$ cat src/rtl/seg_scanner.sv
// Time-multiplexed common-anode seven-segment scanner with host-written character store
// and a single shared ASCII-to-segment decoder.

module lookup7 (
    input  logic [7:0] code,
    output logic [6:0] pat
);

    always_comb begin
        pat = '0;
        unique case (code)
            8'h30:        pat = 7'b1111110; // 0
            8'h31:        pat = 7'b0110000; // 1
            8'h32:        pat = 7'b1101101; // 2
            8'h33:        pat = 7'b1111001; // 3
            8'h34:        pat = 7'b0110011; // 4
            8'h35:        pat = 7'b1011011; // 5
            8'h36:        pat = 7'b1011111; // 6
            8'h37:        pat = 7'b1110000; // 7
            8'h38:        pat = 7'b1111111; // 8
            8'h39:        pat = 7'b1111011; // 9
            8'h41, 8'h61: pat = 7'b1110111; // A
            8'h42, 8'h62: pat = 7'b0011111; // b
            8'h43, 8'h63: pat = 7'b1001110; // C
            8'h44, 8'h64: pat = 7'b0111101; // d
            8'h45, 8'h65: pat = 7'b1001111; // E
            8'h46, 8'h66: pat = 7'b1000111; // F
            8'h48, 8'h68: pat = 7'b0110111; // H
            8'h4c, 8'h6c: pat = 7'b0001110; // L
            8'h50, 8'h70: pat = 7'b1100111; // P
            8'h55, 8'h75: pat = 7'b0111110; // U
            8'h2d:        pat = 7'b0000001; // -
            8'h5f:        pat = 7'b0001000; // _
            default:      pat = '0;
        endcase
    end

endmodule

module seg_scanner #(
    parameter int DIGITS    = 4,
    parameter int DWELL     = 1000,
    parameter int BLANK_CYC = 16,
    localparam int IW       = (DIGITS > 1) ? $clog2(DIGITS) : 1
) (
    input  logic              clk,
    input  logic              reset,
    input  logic              en,
    input  logic              wr_en,
    input  logic [IW-1:0]     wr_idx,
    input  logic [7:0]        wr_data,
    output logic [6:0]        seg,
    output logic [DIGITS-1:0] an_n,
    output logic              frame
);

    localparam int MAXC = (DWELL > BLANK_CYC) ? DWELL : BLANK_CYC;
    localparam int CW   = (MAXC > 1) ? $clog2(MAXC) : 1;

    typedef enum logic [1:0] {IDLE, BLANK, DRIVE} state_t;

    state_t            state, state_d;
    logic [CW-1:0]     cnt, cnt_d;
    logic [IW-1:0]     idx, idx_d;
    logic              load, wrap;
    logic [7:0]        chars [DIGITS];
    logic [6:0]        pat;
    logic [6:0]        seg_d;
    logic [DIGITS-1:0] an_d;
    logic              frame_d;

    always_ff @(posedge clk) begin
        if (reset) begin
            for (int unsigned i = 0; i < DIGITS; i++) chars[i] <= 8'd32;
        end else if (wr_en && (int'(wr_idx) < DIGITS)) begin
            chars[wr_idx] <= wr_data;
        end
    end

    // Decoder follows the index about to be driven, so back-to-back DRIVE
    // phases (no blank) capture the next digit's pattern on the same edge.
    lookup7 u_lookup7 (
        .code (chars[idx_d]),
        .pat  (pat)
    );

    always_ff @(posedge clk) begin
        if (reset) begin
            state <= IDLE;
            cnt   <= '0;
            idx   <= '0;
            seg   <= '0;
            an_n  <= '1;
            frame <= 1'b0;
        end else begin
            state <= state_d;
            cnt   <= cnt_d;
            idx   <= idx_d;
            seg   <= seg_d;
            an_n  <= an_d;
            frame <= frame_d;
        end
    end

    always_comb begin
        state_d = state;
        cnt_d   = cnt;
        idx_d   = idx;
        load    = 1'b0;
        wrap    = 1'b0;
        if (!en) begin
            state_d = IDLE;
            cnt_d   = '0;
        end else begin
            unique case (state)
                IDLE: begin
                    if (BLANK_CYC == 0) begin
                        state_d = DRIVE;
                        cnt_d   = CW'(DWELL - 1);
                        load    = 1'b1;
                    end else begin
                        state_d = BLANK;
                        cnt_d   = CW'(BLANK_CYC - 1);
                    end
                end
                BLANK: begin
                    if (cnt == '0) begin
                        state_d = DRIVE;
                        cnt_d   = CW'(DWELL - 1);
                        load    = 1'b1;
                    end else begin
                        cnt_d = cnt - CW'(1);
                    end
                end
                DRIVE: begin
                    if (cnt == '0) begin
                        if (idx == IW'(DIGITS - 1)) begin
                            idx_d = '0;
                            wrap  = 1'b1;
                        end else begin
                            idx_d = idx + IW'(1);
                        end
                        if (BLANK_CYC == 0) begin
                            state_d = DRIVE;
                            cnt_d   = CW'(DWELL - 1);
                            load    = 1'b1;
                        end else begin
                            state_d = BLANK;
                            cnt_d   = CW'(BLANK_CYC - 1);
                        end
                    end else begin
                        cnt_d = cnt - CW'(1);
                    end
                end
                default: begin
                    state_d = IDLE;
                    cnt_d   = '0;
                end
            endcase
        end
    end

    always_comb begin
        seg_d   = seg;
        an_d    = an_n;
        frame_d = wrap;
        if (state_d != DRIVE) begin
            seg_d = '0;
            an_d  = '1;
        end else if (load) begin
            seg_d        = pat;
            an_d         = '1;
            an_d[idx_d]  = 1'b0;
        end
    end

endmodule
$ cat config.mk
export PLATFORM = ihp-sg13g2
export DESIGN_NAME = seg_scanner
export DESIGN_NICKNAME = d
export VERILOG_FILES = /design/src/rtl/seg_scanner.sv
export SDC_FILE = /design/constraint.sdc
export NUM_CORES = 1
export LEC_CHECK = 0
export BUFFER_PORTS_ARGS = -buffer_cell sg13g2_buf_2
export CAP_MARGIN = 10
export CELL_PAD_IN_SITES_DETAIL_PLACEMENT = 1
export CELL_PAD_IN_SITES_GLOBAL_PLACEMENT = 1
export CORE_ASPECT_RATIO = 1.25
export CORE_MARGIN = 20
export CORE_UTILIZATION = 49
export CTS_BUF_LIST = sg13g2_buf_8
export DETAILED_ROUTE_END_ITERATION = 10
export GPL_TIMING_DRIVEN = 1
export PLACE_DENSITY = 0.87
export REMOVE_ABC_BUFFERS = 1
export SETUP_SLACK_MARGIN = 0.15
export SLEW_MARGIN = 20
export SYNTH_ARGS = -nofsm -noshare
export SYNTH_HDL_FRONTEND = slang
export SYNTH_HIERARCHICAL = 1
export SYNTH_SLANG_ARGS = --single-unit
$ cat constraint.sdc
create_clock -name clk -period 2.9 [get_ports clk]
set_input_delay 0.87 -clock clk [delete_from_list [all_inputs] [get_ports clk]]
set_output_delay 0.87 -clock clk [all_outputs]
set_load 0.01 [all_outputs]
Yosys cells after proc, flatten, opt, wreduce, memory -nomap -nowiden:

Memory sizes are Yosys's and may differ from the RTL's.
Cells that the tools add are included.

* bitwise logic cells: 4
* $lt $le $gt $ge: 2
* equal/unequal tests: 4
* reduce and logical (&&, ||, !) cells: 7
* multiplexer cells: 26
* $add $sub $neg: 2

Operators with widths (count)
* $pmux 10 s3: 1
* $mux 10: 2
* $mux 2: 8
* $mux 1: 11
* $logic_not 10->1: 1
* $sub 10x1->10 const B: 1
* $mux 8: 1
* $reduce_or 8->1: 1
* $mux 7: 1
* $pmux 2 s3: 1
* $eq 2x2->1 const B: 2
* $not 4->4: 1
* $reduce_or 2->1: 2
* $reduce_or 4->1: 1
* $lt 2x3->1 const B: 1
* $not 1->1: 3
* $add 2x1->2 const B: 1
* $demux 1 s2: 1
* $eq 2x1->1 const B: 1
* $ge 2x1->1 const B: 1
* $logic_not 2->1: 1
* $ne 2x2->1 const B: 1
* $logic_and 1x1->1: 1

* memory bits (writable): 32
* memories: 2
* output and inout port bits: 12
* memory bits (read-only): 896
* flip-flop bits (word level): 26

Memories
* (name not given): words 128, width 7, rd ports 1, clocked after Yosys merged registers in 0, wr ports 0, line 11 `unique case (code)`
* chars: words 4, width 8, rd ports 1, clocked after Yosys merged registers in 0, wr ports 4, line 66 `logic [7:0] chars [DIGITS];`

Depth between registers and ports, before layout:

Gate-level depths: netlist of run 1.

* word-level depth: 10
* mapped depth: 16
* depth with buffers taken out: 11

Hierarchy:

Netlist of run 1, hierarchy kept.

Modules (own cells, without submodules)
* seg_scanner: cells each 353, times used 1, sequential area each 2841.4 um^2, area an instance 5724.1 um^2
* lookup7: cells each 104, times used 1, sequential area each 0.0 um^2, area an instance 1043.1 um^2

Least setup slack after synthesis of run 1:

Ideal clock, no wire load.

* path kind: in2reg
* from: input port en
* to: register seg[2]
* arrival: 2451 ps
* stages on the path: 12
* data required time: 2784 ps
* setup slack: 333 ps
* buffers on the path: 1
* path through: nand3b_1 nor4_2 buf_8 nor3_1 o21ai_1 nand4_1 nand3b_1 nor2_1 a21oi_1 nor4_2 a22oi_1 inv_1

* word-level cells in the longest chain between the ends: 4
* elaborated cells on any way between the ends: 8

RTL lines
* start: declaration: line 48 `input logic en,`
* $mux 2 *: line 111 `if (!en) begin`
* $mem_v2 4x8 *
* $mem_v2 128x7
* $mux 7 *: line 11
* via pat[2]: line 67 `logic [6:0] pat;`
* end signal: assignment: line 99 `seg <= seg_d;`
* end: declaration: line 52 `output logic [6:0] seg,`

Mark *: on every way through the listed nets, which the timed path passes. The rest lies on a longest branch.
A chain may end at the register's enable or synchronous reset.

Worst setup path after layout of run 1:

* from: input port en
* to: register seg[0]

Same word-level chain as after synthesis.

==> metrics, run 1 <==
Post-CTS Resized 0; worst skew pair latency 0.23 ns; post-synth top area cell dfrbpq_1; Die W roughly 150 um; critical path required time approximately 3.0 ns; cell area after layout between 8000 and 9000 sq um; Metal2 Routed Length roughly 8.4 mm; Slew HR 78.0%; cell area after synthesis slightly below 7000 sq um; layout cell share with drive strength beyond 1 a little under a tenth; Hold Path Sink an_n[3]; Synth Instances ~460; most frequent cells in the layout buf_1, dfrbpq_1, tiehi, o21ai_1, nor2_1; failing checks max-fanout violations; nets approximately 600; Tot GR Track Use 8.48%; Vias between 3000 and 4000; final core utilization roughly three fifths; Cell Area, Placed approximately 7500 sq um; Hold-fix buffers, CTS 0; ANT nets after route 0; Initial Utilization roughly half; fillcell total 952; Lkg Pwr roughly 310 nW; Distinct cells, synth 32; Num CTS Buffers 17; synthesized area per cell about 15 sq um; post-synthesis simple-gate area fraction roughly 28%; Final Max Slew Viols 0; r2r startpoint cnt[0]; critical path launch point type input port; clock tree buffer depth 2; Rows 34; HPWL Detailed between 10 and 15 mm; Pwr Total 1.92 mW; Yosys top cell area share between 40% and 50%; CTS tree built; Overflow after GRT 0; cells on worst reg2reg path 14; largest net degree at the start of global routing 17; P&R area growth vs syn 18.5%; H-Tree Depth 4; final cell count without fillers roughly 590; RSZ-0062 raised after global routing false; post-synthesis register bit count between 50 and 60; setup ws final about 0.31 ns; VDD IR-drop max 1.85 mV; tap cell count 0; core area between 10000 and 15000 sq um; part of the Yosys area used for sequential elements a little over two fifths; Worst R2R Setup Slack about 0.53 ns; detail-routed net length per standard cell 24.6 um; WL Metal4 between 600 and 700 um; Worst-Margin Slew 0.551 ns; vertical die dimension 171 um; PortBufs 25; compound-gate portion of the synthesized area 13.5%; Max FO, Critical Path 8; Hold Path Class reg2reg; FMAX just under 0.4 GHz; DRT iter0 DRCs about 240; # IOs 26; DR DRC count 0; largest cells by area after synthesis dfrbpq_1, mux2_1, o21ai_1, a21oi_1, nor2_1; vias per cell 6.06; sum of negative setup slack 0 ns; Clk Tree Root Cell buf_8; initial antenna violation count 0; Setup Viol. Count Final 0; commonest non-fill, non-tap cell in the layout buf_1; mux cell area share after synthesis between 6 and 7%; min cycle time layout around 2.6 ns; placed insts around 570; Worst EP arrival roughly 2.7 ns; Cell Pwr Density about 240 nW/um^2; crit-path cells buf_2 > nand3b_1 > or4_1 > buf_2 > nor4_1 > a21oi_1 > nand4_1 > buf_1 > buf_1 > and2_1 > o21ai_1 > a22oi_1 > o21ai_1 > a22oi_1 > inv_1; max-cap check violation count 0; number of global-route vias before repair 3660; CP max stage cell or4_1; xor/xnor cell area share of the yosys netlist 2.14%; Worst Hold Margin just under 0.3 ns; worst clock skew approximately 0.0071 ns; largest family of logic cells by synthesized area simple AND/OR/NAND/NOR gates; full die area approximately 25000 sq um; Synth Flop Type dfrbpq_1; clock sinks just under 60; CP Capture Type register; CP max stage delay 0.30 ns; period utilization roughly nine tenths; TritonRoute pass-1 iters 5; hold_sp an_n[3]; Crit path max-delay family simple AND/OR/NAND/NOR gates; post-place setup slack -0.00794 ns; worst path bufs/invs 5; Crit Reg-Reg Endpoint seg[0]; max-fanout violation count 1; critical path class in2reg; clk slew on worst S/H paths around 0.030 ns; Final Wtd Congestion roughly 0.52; drt total wl ~15 mm; Hold Violations, Final 0; first-pass GRT wire length ~24 mm; Hold Path Cell Cnt 2; DR WL Metal3 between 5 and 6 mm; synth warn 4; status complete, but fails checks; ant diodes 0
per-layer routing:
layer | track usage [%] | vias to the layer above | part of all wire, %
Metal1 | - | 1853 | -
Metal3 | 11.3 | 119 | 38
Metal4 | 0.0957 | 2 | 4.4
Metal2 | 24.4 | 1621 | 58
Metal5 | 0 | - | 0.014
worst reg2reg max path: stages, from the launching register on:
cell      delay [ns]
dfrbpq_1        0.22
or4_1           0.36
or4_1           0.33
buf_2           0.15
nor4_1          0.13
a21oi_1         0.07
nand4_1         0.06
buf_1           0.14
buf_1           0.20
and2_1          0.17
o21ai_1         0.09
a22oi_1         0.11
o21ai_1         0.09
a22oi_1         0.08
inv_1           0.04
power by group:
| group | internal [mW] | switching (mW) |
|---|---|---|
| clock | 0.431 | 0.245 |
| combinational | 0.0567 | 0.0850 |
| sequential | 1.10 | 0.00990 |
synthesized netlist by cell type, types with 2 or more instances:
master    count
nor2_1       36
a21o_1        4
nand4_1      13
mux2_1       24
and3_1       10
o21ai_1      39
nand3b_1      4
nor4_1        9
a21oi_1      35
xnor2_1       8
buf_4         3
nor2b_1      18
nor4_2        3
buf_8         4
or2_1         4
inv_1        27
nand2b_1     18
dfrbpq_1     58
buf_2         8
nand2_1      29
and2_1       14
buf_1        20
xor2_1        2
or4_1         3
a22oi_1      16
nor3_1       20
nand3_1      23
flip-flops by register name (all words and copies together), names as in the netlist:
name	flops
frame	1
idx	2
an_n	4
chars	32
seg	7
state	2
cnt	10
worst max path at each step:
stage | start | end | slack [ns] | depth (start not counted)
4_1_cts | en | seg[3] | 0.23 | 15
3_3_place_gp | en | seg[3] | 0.08 | 15
5_1_grt | en | seg[1] | 0.15 | 15
2_1_floorplan | en | seg[0] | -0.32 | 11
6_report | en | seg[0] | 0.31 | 15
3_5_place_dp | en | seg[3] | -0.008 | 15
cell families after synthesis:
group / count (synthesis)
multiplexers: 25
buffers and inverters: 62
other: 1
XOR/XNOR: 10
AO/OA/AOI/OAI: 95
flip-flops: 58
AND/OR/NAND/NOR: 206
repair_timing:
item,in CTS,in global routing
hold endpoints to repair,0,0
setup endpoints to repair,0,6
setup buffers,0,5
cell type report:
type	count	area, sq um	area share, %
Multi-Input combinational cell	336	3420	42.6
Sequential cell	58	2840	35.4
Timing Repair Buffer	91	758	9.46
Tie cell	58	421	5.25
Clock buffer	17	401	5.00
Inverter	27	147	1.83
Clock inverter	6	32.7	0.407
No activity file was read; power rests on OpenSTA's default activity.
==> run 2: changes to the inputs <==
--- a/config.mk
+++ b/config.mk
@@ -11,11 +11,11 @@
 export CELL_PAD_IN_SITES_GLOBAL_PLACEMENT = 1
 export CORE_ASPECT_RATIO = 1.25
 export CORE_MARGIN = 20
-export CORE_UTILIZATION = 49
+export CORE_UTILIZATION = 50
 export CTS_BUF_LIST = sg13g2_buf_8
 export DETAILED_ROUTE_END_ITERATION = 10
 export GPL_TIMING_DRIVEN = 1
-export PLACE_DENSITY = 0.87
+export PLACE_DENSITY = 0.88
 export REMOVE_ABC_BUFFERS = 1
 export SETUP_SLACK_MARGIN = 0.15
 export SLEW_MARGIN = 20
==> constraint.sdc (replaced) <==
create_clock -name clk -period 3.4 [get_ports clk]
set_input_delay 1.02 -clock clk [delete_from_list [all_inputs] [get_ports clk]]
set_output_delay 1.02 -clock clk [all_outputs]
set_load 0.01 [all_outputs]
==> run 2 against run 1 <==
The run still ends with max-fanout violations unresolved. Clock-buffer cell count unchanged. Global-route usage down 0.38 points. Sequential share of layout area rose by 0.65 points. Worst setup slack improved by 0.15 ns. Die area fell by 1.5%. Combinational power fell by 18%. Via count is 2.9% lower. Critical path type unchanged. Largest cell class unchanged.
==> metrics, run 2 (synthesis gave the netlist of run 1 again) <==
critical path required time 3.51 ns (was 3.00 ns); VDD IR-drop max 2.22 mV (was 1.85 mV); tap cell count 0 (unchanged); drt total wl 13.6 mm (was 14.6 mm); setup bufs post-CTS 0 (unchanged); Max FO, Critical Path 8 (unchanged); layout cell share with drive strength beyond 1 8.45% (was 9.11%); core area 12900 sq um (was 13400 sq um); Cell Pwr Density 208 nW/um^2 (was 240 nW/um^2); CP Capture Type register (unchanged); TritonRoute pass-1 iters 4 (was 5); RSZ-0062 raised after global routing false (unchanged); ANT nets after route 0 (unchanged); # IOs 26 (unchanged); number of global-route vias before repair 3558 (was 3660); Worst EP arrival 3.05 ns (was 2.70 ns); full die area 24500 sq um (was 24900 sq um); Hold Path Class reg2reg (unchanged); status complete, but fails checks (unchanged); sum of negative setup slack 0 ns (unchanged); failing checks max-fanout violations (unchanged); worst clock skew 0.00779 ns (was 0.00714 ns); Post-CTS Resized 0 (unchanged); Vias 3491 (was 3595); vias per cell 6.02 (was 6.06); DR DRC count 0 (unchanged); Final Wtd Congestion 0.499 (was 0.517); Hold-fix buffers, CTS 0 (unchanged); H-Tree Depth 4 (unchanged); ant diodes 0 (unchanged); initial antenna violation count 0 (unchanged); clk slew on worst S/H paths 0.03 ns (about the same); min cycle time layout around 2.9 ns; Largest Register chars (unchanged); max-cap check violation count 0 (unchanged); vertical die dimension 170 um (was 171 um); Hold Violations, Final 0 (unchanged); detail-routed net length per standard cell 23.5 um (was 24.6 um); HPWL Detailed 10.7 mm (was 11.2 mm); Slew HR 80.5% (was 78.0%); Final Max Slew Viols 0 (unchanged); Worst-Margin Slew 0.489 ns (was 0.551 ns); Tot GR Track Use 8.10% (was 8.48%); FMAX between 0.3 and 0.4 GHz; clock sinks 58 (unchanged); clock tree buffer depth 2 (unchanged); critical path class in2reg (unchanged); Setup Viol. Count Final 0 (unchanged); final core utilization 60.9% (was 59.6%); final cell count without fillers 580 (was 593); Overflow after GRT 0 (unchanged); Pwr Total 1.64 mW (was 1.92 mW); Num CTS Buffers 17 (unchanged); period utilization 86.7%; Die W 144 um (was 145 um); placed insts 557 (was 565); fillcell total 937 (was 952); largest net degree at the start of global routing 17 (unchanged); max reg flops 32 (unchanged); P&R area growth vs syn 16.4% (was 18.5%); PortBufs 25 (unchanged); post-place setup slack 0.236 ns (was -0.00794 ns); Lkg Pwr 285 nW (was 313 nW); DRT iter0 DRCs 238 (was 243); worst skew pair latency 0.23 ns (about the same); Clk Tree Root Cell buf_8 (unchanged); setup ws final 0.454 ns (was 0.305 ns); CTS tree built (unchanged); Initial Utilization 52.3% (was 50.3%); nets 590 (was 603); Largest regs chars: 32 flops, cnt: 10 flops, seg: 7 flops (unchanged); max-fanout violation count 1 (unchanged); critical path launch point type input port (unchanged); most frequent cells in the layout dfrbpq_1, tiehi, buf_1, o21ai_1, nor2_1 (was buf_1, dfrbpq_1, tiehi, o21ai_1, nor2_1); first-pass GRT wire length 22.7 mm (was 23.8 mm); Rows 33 (was 34)
## run 2: cell type report
type | count | area (sq um) | share of cell area [%]
timing repair buffer | 78 | 615 | 7.81
inverter | 27 | 147 | 1.87
clock buffer | 17 | 401 | 5.09
tie | 58 | 421 | 5.35
multi-input combinational | 336 | 3420 | 43.4
sequential | 58 | 2840 | 36.1
clock inverter | 6 | 32.7 | 0.415
## run 2: worst max-delay path, cell delays in order
cell	delay, ns
buf_2	0.07
nand3b_1	0.14
nor4_2	0.34
nor3_1	0.09
o21ai_1	0.12
nand4_1	0.45
nor2_1	0.30
a22oi_1	0.14
a21o_1	0.14
a21oi_1	0.09
a22oi_1	0.10
inv_1	0.05
## run 2: path summary, 6_finish.rpt
kind | start | end | slack (ns) | cells past startpoint
setup reg to reg | cnt[0] | seg[4] | 0.85 | 11
hold reg to reg | an_n[3] | an_n[3] | 0.29 | 2
hold / removal | an_n[3] | an_n[3] | 0.29 | 2
setup / recovery | en | seg[4] | 0.45 | 12
## run 2: routing by layer
layer   vias to the layer above  track usage [%]  routed length (um)
Metal1                     1821                -                   -
Metal2                     1560             23.7                7650
Metal3                      110             10.5                5220
Metal4                        0            0.193                 744
Metal5                        -                0                   0
## run 2: power by group
| part | switching, mW | internal (mW) |
|---|---|---|
| logic | 0.0704 | 0.0458 |
| clock network | 0.208 | 0.368 |
| registers | 0.00820 | 0.935 |
## run 2: through the flow
stage                     cell area, sq um  hold slack, ns
after floorplan                       6830           0.271
final                                 7870           0.295
after global placement                7440           0.285
after detailed placement              7440           0.290
after CTS                             7870           0.297
after global routing                  7870           0.313
